### src/rtl/memory_access.sv
// rtl/memory_access.sv - MEM-stage load/store unit driving a request/ready data-memory bus
module memory_access #(
  parameter int ADDR_W = 32
) (
  input  logic              clk,
  input  logic              rst_n,
  input  logic              memRead_MEM,
  input  logic              memWrite_MEM,
  input  logic [2:0]        funct3_MEM,
  input  logic [31:0]       ALUResult_MEM,
  input  logic [31:0]       writeData_MEM,
  output logic              dmemReq,
  output logic              dmemWe,
  output logic [ADDR_W-1:0] dmemAddr,
  output logic [3:0]        dmemBe,
  output logic [31:0]       dmemWdata,
  input  logic [31:0]       dmemRdata,
  input  logic              dmemReady,
  output logic [31:0]       loadOut_MEM,
  output logic              stall_MEM,
  output logic              accessFault_MEM
);

  typedef enum logic [1:0] {S_IDLE, S_WAIT, S_DONE} state_t;

  state_t              r_state;
  state_t              w_next;
  logic                r_we;
  logic [ADDR_W-1:0]   r_addr;
  logic [3:0]          r_be;
  logic [31:0]         r_wdata;
  logic [2:0]          r_funct3;
  logic [1:0]          r_lo;
  logic [31:0]         r_load_out;

  logic                w_any;
  logic                w_both;
  logic                w_illegal;
  logic                w_misalign;
  logic                w_fault;
  logic                w_issue;
  logic                w_capture;
  logic [ADDR_W-1:0]   w_addr_new;
  logic [3:0]          w_be_new;
  logic [31:0]         w_wdata_new;
  logic [2:0]          w_cap_f3;
  logic [1:0]          w_cap_lo;
  logic [7:0]          w_byte;
  logic [15:0]         w_half;
  logic [31:0]         w_load_ext;

  // Request decode; rst_n gates the issue so nothing reaches the bus while reset is held
  always_comb begin
    w_any      = memRead_MEM | memWrite_MEM;
    w_both     = memRead_MEM & memWrite_MEM;
    w_illegal  = (funct3_MEM == 3'b011) | (funct3_MEM[2:1] == 2'b11) |
                 (funct3_MEM[2] & memWrite_MEM);
    w_misalign = ((funct3_MEM[1:0] == 2'b01) & ALUResult_MEM[0]) |
                 ((funct3_MEM == 3'b010) & (ALUResult_MEM[1:0] != 2'b00));
    w_fault    = w_both | (w_any & (w_illegal | w_misalign));
    w_issue    = rst_n & w_any & ~w_fault & (r_state == S_IDLE);
    w_addr_new = {ALUResult_MEM[ADDR_W-1:2], 2'b00};
    w_be_new   = 4'b0000;
    w_wdata_new = 32'h0;
    case (funct3_MEM[1:0])
      2'b00:   w_be_new = 4'b0001 << ALUResult_MEM[1:0];
      2'b01:   w_be_new = ALUResult_MEM[1] ? 4'b1100 : 4'b0011;
      default: w_be_new = 4'b1111;
    endcase
    if (memWrite_MEM) begin
      case (funct3_MEM[1:0])
        2'b00:   w_wdata_new = {4{writeData_MEM[7:0]}};
        2'b01:   w_wdata_new = {2{writeData_MEM[15:0]}};
        default: w_wdata_new = writeData_MEM;
      endcase
    end
  end

  // Load extraction uses live inputs on a zero-wait issue, latched fields otherwise
  always_comb begin
    w_cap_f3  = (r_state == S_IDLE) ? funct3_MEM : r_funct3;
    w_cap_lo  = (r_state == S_IDLE) ? ALUResult_MEM[1:0] : r_lo;
    w_capture = dmemReady & ((w_issue & ~memWrite_MEM) | ((r_state == S_WAIT) & ~r_we));
    case (w_cap_lo)
      2'd0:    w_byte = dmemRdata[7:0];
      2'd1:    w_byte = dmemRdata[15:8];
      2'd2:    w_byte = dmemRdata[23:16];
      default: w_byte = dmemRdata[31:24];
    endcase
    w_half = w_cap_lo[1] ? dmemRdata[31:16] : dmemRdata[15:0];
    case (w_cap_f3)
      3'b000:  w_load_ext = {{24{w_byte[7]}}, w_byte};
      3'b100:  w_load_ext = {24'h0, w_byte};
      3'b001:  w_load_ext = {{16{w_half[15]}}, w_half};
      3'b101:  w_load_ext = {16'h0, w_half};
      default: w_load_ext = dmemRdata;
    endcase
  end

  always_comb begin
    w_next          = r_state;
    dmemReq         = 1'b0;
    dmemWe          = 1'b0;
    dmemAddr        = '0;
    dmemBe          = 4'b0000;
    dmemWdata       = 32'h0;
    stall_MEM       = 1'b0;
    accessFault_MEM = 1'b0;
    case (r_state)
      S_IDLE: begin
        accessFault_MEM = rst_n & w_fault;
        if (w_issue) begin
          dmemReq   = 1'b1;
          dmemWe    = memWrite_MEM;
          dmemAddr  = w_addr_new;
          dmemBe    = w_be_new;
          dmemWdata = w_wdata_new;
          stall_MEM = 1'b1;
          w_next    = dmemReady ? S_DONE : S_WAIT;
        end
      end
      S_WAIT: begin
        dmemReq   = 1'b1;
        dmemWe    = r_we;
        dmemAddr  = r_addr;
        dmemBe    = r_be;
        dmemWdata = r_wdata;
        stall_MEM = 1'b1;
        if (dmemReady) w_next = S_DONE;
      end
      S_DONE:  w_next = S_IDLE;
      default: w_next = S_IDLE;
    endcase
  end

  always_ff @(posedge clk or negedge rst_n) begin
    if (!rst_n) begin
      r_state    <= S_IDLE;
      r_we       <= 1'b0;
      r_addr     <= '0;
      r_be       <= 4'b0000;
      r_wdata    <= 32'h0;
      r_funct3   <= 3'b000;
      r_lo       <= 2'b00;
      r_load_out <= 32'h0;
    end else begin
      r_state <= w_next;
      if (w_issue) begin
        r_we     <= memWrite_MEM;
        r_addr   <= w_addr_new;
        r_be     <= w_be_new;
        r_wdata  <= w_wdata_new;
        r_funct3 <= funct3_MEM;
        r_lo     <= ALUResult_MEM[1:0];
      end
      if (w_capture) r_load_out <= w_load_ext;
    end
  end

  assign loadOut_MEM = r_load_out;

endmodule
### config.mk
export PLATFORM = ihp-sg13g2
export DESIGN_NAME = memory_access
export DESIGN_NICKNAME = d
export VERILOG_FILES = /design/src/rtl/memory_access.sv
export SDC_FILE = /design/constraint.sdc
export NUM_CORES = 1
export LEC_CHECK = 0
export BUFFER_PORTS_ARGS = -buffer_cell sg13g2_buf_4
export CAP_MARGIN = 0
export CORE_UTILIZATION = 56
export CTS_CLUSTER_DIAMETER = 60
export DETAILED_ROUTE_END_ITERATION = 12
export PLACE_DENSITY = 0.9
export SYNTH_ARGS = -nofsm -noshare
export SYNTH_HDL_FRONTEND = slang
export SYNTH_SLANG_ARGS = --single-unit
export TNS_END_PERCENT = 50
### constraint.sdc
create_clock -name clk -period 3.45 [get_ports clk]
set_clock_uncertainty 0.1 [all_clocks]
set_input_delay 0.345 -clock clk [delete_from_list [all_inputs] [get_ports clk]]
set_output_delay 0.345 -clock clk [all_outputs]
set_load 0.02 [all_outputs]
==> results of run 1 <==
[synth_stat cells (all sizes together)]
cell / n
nor4: 3
nor2b: 12
tielo: 1
a221oi: 16
inv: 100
and2: 7
a21oi: 43
a21o: 25
dfrbpq: 106
nand3: 8
a22oi: 74
nand3b: 2
mux4: 1
nand2b: 10
or3: 1
mux2: 60
nor2: 21
nor3: 2
o21ai: 34
nand4: 1
or2: 4
buf: 54
nand2: 50
[registers in the layout, indices dropped and copies added (netlist names)]
register	count
loadOut_MEM	32
r_wdata	32
r_addr	30
r_be	4
r_funct3	3
r_lo	2
r_state	2
r_we	1
[through the flow]
stage	power, W	cell area [um2]	util (%)	cells
after floorplan	0.00274	10600	-	636
after global placement	0.00317	13400	74.2	858
after detailed placement	0.00321	13400	74.2	858
after CTS	0.00387	13800	76.5	881
after global routing	0.00401	13800	76.5	881
final	0.00385	13800	76.5	881
[power by group through the flow]
stage,logic [W],registers (W),clock network [W]
finish,0.000900,0.00229,0.000658
detailed placement,0.000902,0.00231,0
floorplan,0.000385,0.00236,0
CTS,0.000908,0.00229,0.000665
global placement,0.000876,0.00229,0
global route,0.000972,0.00232,0.000716
[layout make-up]
type / instances / area (um2) / area share, %
repair buffers: 276 / 3490 / 25.2
multi-input cells: 374 / 4180 / 30.2
flip-flops and latches: 106 / 5190 / 37.5
clock inverters: 6 / 32.7 / 0.236
tie cells: 2 / 14.5 / 0.105
inverters: 100 / 544 / 3.93
clock buffers: 17 / 392 / 2.83
[cells by family after synthesis]
| group | share of synthesized area [%] |
|---|---|
| compound gates | 19.4 |
| buf+inv | 11.2 |
| flops | 49.2 |
| mux | 10.7 |
| other cells | 0.0687 |
| simple gates | 9.47 |
[layer usage]
| metal | vias up | part of all wire, % | track usage (%) |
|---|---|---|---|
| Metal1 | 2750 | - | - |
| Metal2 | 2607 | 55 | 31.2 |
| Metal3 | 190 | 41 | 16.5 |
| Metal4 | 2 | 4.7 | 0.521 |
| Metal5 | - | 0.066 | 0 |
[layout by cell type, fill, tap and decap left out]
cell type  count
a21o_1        25
a21oi_1       43
a221oi_1      16
a22oi_1       74
and2_1         6
and2_2         1
buf_1         71
buf_4        206
buf_8         16
dfrbpq_1     106
inv_1        106
mux2_1        59
mux2_2         1
mux4_1         1
nand2_1       49
nand2_2        1
nand2b_1      10
nand3_1        8
nand3b_1       2
nand4_1        1
nor2_1        21
nor2b_1       12
nor3_1         1
nor3_2         1
nor4_1         3
o21ai_1       34
or2_1          4
or3_1          1
tielo          2
[path summary, 6_finish.rpt]
check                          endpoint  startpoint  slack, ns  cells after the start
setup reg to reg             r_addr[27]  r_state[0]       1.41                      8
setup / recovery           dmemAddr[27]  r_state[0]       0.77                     10
hold / removal               r_state[0]   dmemReady       0.05                      2
max in group asynchronous    r_addr[28]       rst_n       2.04                      5
hold reg to reg                 r_lo[1]     r_lo[1]       0.20                      2
min in group asynchronous       r_be[1]       rst_n       0.11                      1
==> run metrics, run 1 <==
status=finished, violations left; violated checks=max-fanout violations; Worst Setup Start Kind=register; later-pin clock latency in the skew report=0.34 ns; Routed WL per cell=approximately 29 um; Metal2 Wirelength=approximately 14000 um; max-fanout violation count=1; root buf cell=buf_4; RSZ-0062 raised after global routing=false; drt drc=0; Final Cycle Share=77.6%; # hold bufs at CTS=0; cell taking the most area after synthesis=dfrbpq_1; pre-CTS worst setup slack=around 0.99 ns; wire length on Metal4=around 1200 um; slowest stage cell, crit path=buf_1; cell mode on critical path=buf_1; Antenna Nets Post-Route=0; die span in x=about 170 um; Yosys reg bits=106; Tmin final=approximately 2.7 ns; gpl congestion=between 0.5 and 0.6; PD cells=278 mW/mm2; CP Cell Sequence=or2_1 -> or2_1 -> nor3_2 -> buf_1 -> buf_1 -> buf_1 -> buf_1 -> a22oi_1 -> inv_1 -> buf_4; Critical Path RT=3.00 ns; Netlist cell types=31; worst endpoint data arrival time=2.23 ns; CTS buffer count=17; CTS tree=done; CP bufs+invs=6; TNS Setup=0 ns; via count=5549; sw frac=22.9%; clock share of power=17.1%; Slew Viols, Final=0; max frequency=approximately 0.37 GHz; CTS Buffer Depth=2; CP max FO=8; Syn Std Cell Area=0.0106 mm2; row cnt=35; Comb power frac=23.4%; nets=981; share of cells above drive strength 1=approximately 26%; Detailed Routing Iterations Pass 1=4; final hold violations=0; syn_area_per_cell=between 15 and 20 um2; Warnings, synthesis=1; Fillers=755; Sink Count=106; CP top delay family=buffers and inverters; core box area=0.0181 mm2; H-tree lvl count=4; port bufs=205; max_cap viols=0; HPWL Detailed=21300 um; Post-Syn Instances=around 640; DIE AREA=0.0297 mm2; vias per std cell=6.30; relative slew slack=between 80% and 90%; Metal3 Wirelength=around 10000 um; total track usage=between 10% and 20%; WL final=25600 um; # resized after CTS=0; largest net degree at the start of global routing=17; GRT Residual Overflow=0; die outline height=around 170 um; antenna violations before repair=0; clock-pin transition on the worst setup and hold timing paths=0.04 ns; critical path type=reg2out; vias in the first global route=roughly 5700; # IOs=between 200 and 250; worst setup margin=0.773 ns; sequential fraction of the synthesis area=49.2%; worst slew pin tran=about 0.46 ns; Leak=between 300 and 400 nW; area grow syn2layout=31.2%; NetSw=0.000881 W; Min-Delay Path Class=in2reg; Seq pwr share=59.5%; Initial Util=about three fifths; initial DRC count=roughly 340; top cells by area, synth=dfrbpq_1, mux2_1, a22oi_1; Pint=0.00297 W; VDD IR max=between 10 and 15 mV; Post-CTS Repair Setup Buffers=0; Min Hold Slack=0.0521 ns; Crit path largest cell delay=0.23 ns; CP Capture Type=output pin; first-pass GRT wire length=around 40000 um; # setup viols final=0; Yosys top cell area share=49.2%; # diodes=0; tap cell count=0
Note: power is estimated with default switching activity, not from simulation.
==> inputs of run 2 (changes only) <==
--- a/config.mk
+++ b/config.mk
@@ -7,10 +7,10 @@
 export LEC_CHECK = 0
 export BUFFER_PORTS_ARGS = -buffer_cell sg13g2_buf_4
 export CAP_MARGIN = 0
-export CORE_UTILIZATION = 56
+export CORE_UTILIZATION = 52
 export CTS_CLUSTER_DIAMETER = 60
 export DETAILED_ROUTE_END_ITERATION = 12
-export PLACE_DENSITY = 0.9
+export PLACE_DENSITY = 0.85
 export SYNTH_ARGS = -nofsm -noshare
 export SYNTH_HDL_FRONTEND = slang
 export SYNTH_SLANG_ARGS = --single-unit
==> constraint.sdc (replaced) <==
create_clock -name clk -period 2.6 [get_ports clk]
set_clock_uncertainty 0.1 [all_clocks]
set_input_delay 0.26 -clock clk [delete_from_list [all_inputs] [get_ports clk]]
set_output_delay 0.26 -clock clk [all_outputs]
set_load 0.02 [all_outputs]
==> run metrics, run 2 (synthesis gave the netlist of run 1 again) <==
WL final=around 27000 um; Sink Count=106; # diodes=0; PD cells=396 mW/mm2; worst slew pin tran=roughly 0.44 ns; CTS Buffer Depth=2; antenna violations before repair=0; final hold violations=0; Worst R2R Setup Slack=0.56 ns; die outline height=178 um; Slew Viols, Final=0; Detailed Routing Iterations Pass 1=4; Crit Reg-Reg Endpoint=r_addr[6]; RSZ-0062 raised after global routing=false; Min-Delay Path Class=in2reg; critical path type=reg2out; max-fanout violation count=1; storage element area=0.00519 mm2; initial DRC count=328; Inst Count DP=about 860; relative slew slack=between 80% and 90%; slowest stage cell, crit path=or2_1; nets=987; TNS Setup=0 ns; worst setup margin=about 0.16 ns; largest net degree at the start of global routing=17; GRT Residual Overflow=0; total track usage=between 10% and 20%; status=finished, violations left; CP Cell Sequence=or2_1 -> or2_1 -> nor3_2 -> buf_2 -> buf_1 -> buf_1 -> buf_1 -> a22oi_1 -> inv_1 -> buf_4; drt drc=0; Final Cycle Share=93.7%; fin util=71.8%; gpl congestion=0.609; Fillers=about 860; Tmin final=2.44 ns; FF-to-FF path depth=9; violated checks=max-fanout violations; CP max FO=8; Routed WL per cell=30.0 um; die span in x=178 um; vias per std cell=~6.3; Leak=484 nW; fin cells=slightly below 900; port bufs=205; root buf cell=buf_8; CP Capture Type=output pin; hold endpoint=r_wdata[5]; # resized after CTS=0; max_cap viols=0; Min Hold Slack=0.0393 ns; Critical Path RT=2.24 ns; core box area=0.0199 mm2; multi-input logic area=0.00418 mm2; Post-CTS Repair Setup Buffers=0; later-pin clock latency in the skew report=between 0.2 and 0.3 ns; most frequent cells in the layout=buf_4, inv_1, dfrbpq_1, a22oi_1, buf_1; row cnt=37; pre-CTS worst setup slack=0.507 ns; # hold bufs at CTS=1; DIE AREA=between 0.03 and 0.04 mm2; via count=5576; reg2reg start=r_state[0]; max frequency=0.410 GHz; vias in the first global route=5736; HPWL Detailed=22100 um; cell mode on critical path=buf_1; first-pass GRT wire length=between 40000 and 50000 um; CTS tree=done; clock-pin transition on the worst setup and hold timing paths=0.03 ns; CTS buffer count=17; tap cell count=0; VDD IR max=2.35 mV; commonest non-fill, non-tap cell in the layout=buf_4; Worst Setup Start Kind=register; # IOs=208; H-tree lvl count=4; Antenna Nets Post-Route=0; Crit path largest cell delay=0.22 ns; Initial Util=53.1%; min-delay src=writeData_MEM[5]; # setup viols final=0; WHS Path Cells=3; share of cells above drive strength 1=25.8%; area grow syn2layout=35.1%; CP Launch Point=r_state[0]; worst endpoint data arrival time=2.08 ns
## run 2: cell count changes in the layout (fill, tap and decap cells not counted), sizes merged
| cell | change |
|---|---|
| buf | +5 |
| dlygate4sd3 | +1 |
## run 2: layout make-up
cell class | count | share of cell area (%)
Sequential cell | 106 | 36.4
Multi-Input combinational cell | 374 | 29.3
Timing Repair Buffer | 282 | 24.9
Clock buffer | 17 | 5.25
Inverter | 100 | 3.82
Clock inverter | 6 | 0.229
Tie cell | 2 | 0.102
## run 2: power by group
group	total, W	internal, W	switching (W)
registers	0.00306	0.00286	0.000196
logic	0.00120	0.000618	0.000582
clock network	0.00139	0.000928	0.000463
total	0.00565	0.00441	0.00124
## run 2: critical path, delay by kind of cell, from the launching register on
kind	cells	cell delay, ns
buffers and inverters	6	0.90
AND/OR/NAND/NOR	3	0.58
AO/OA/AOI/OAI	1	0.13
flip-flops	1	0.20
## run 2: per-layer routing
| layer | wire [um] | share of wire (%) | up-vias | GRT usage [%] |
|---|---|---|---|---|
| Metal1 | - | - | 2758 | - |
| Metal2 | 13800 | 52 | 2639 | 29.5 |
| Metal3 | 11700 | 44 | 179 | 17.3 |
| Metal4 | 1120 | 4.2 | 0 | 0.115 |
| Metal5 | 0 | 0 | - | 0 |
## run 2: worst max-delay path by stage
stage,end,cells after the start
after floorplan,dmemWdata[24],9
after global placement,dmemAddr[26],11
after detailed placement,dmemAddr[26],11
after CTS,dmemAddr[26],10
after global routing,dmemAddr[26],10
final,dmemAddr[26],10
## run 2: stage by stage
step                      area [um2]  power, W
after CTS                      14300   0.00567
after detailed placement       13500   0.00427
after global routing           14300   0.00586
after global placement         13500   0.00422
final                          14300   0.00565
after floorplan                10600   0.00364
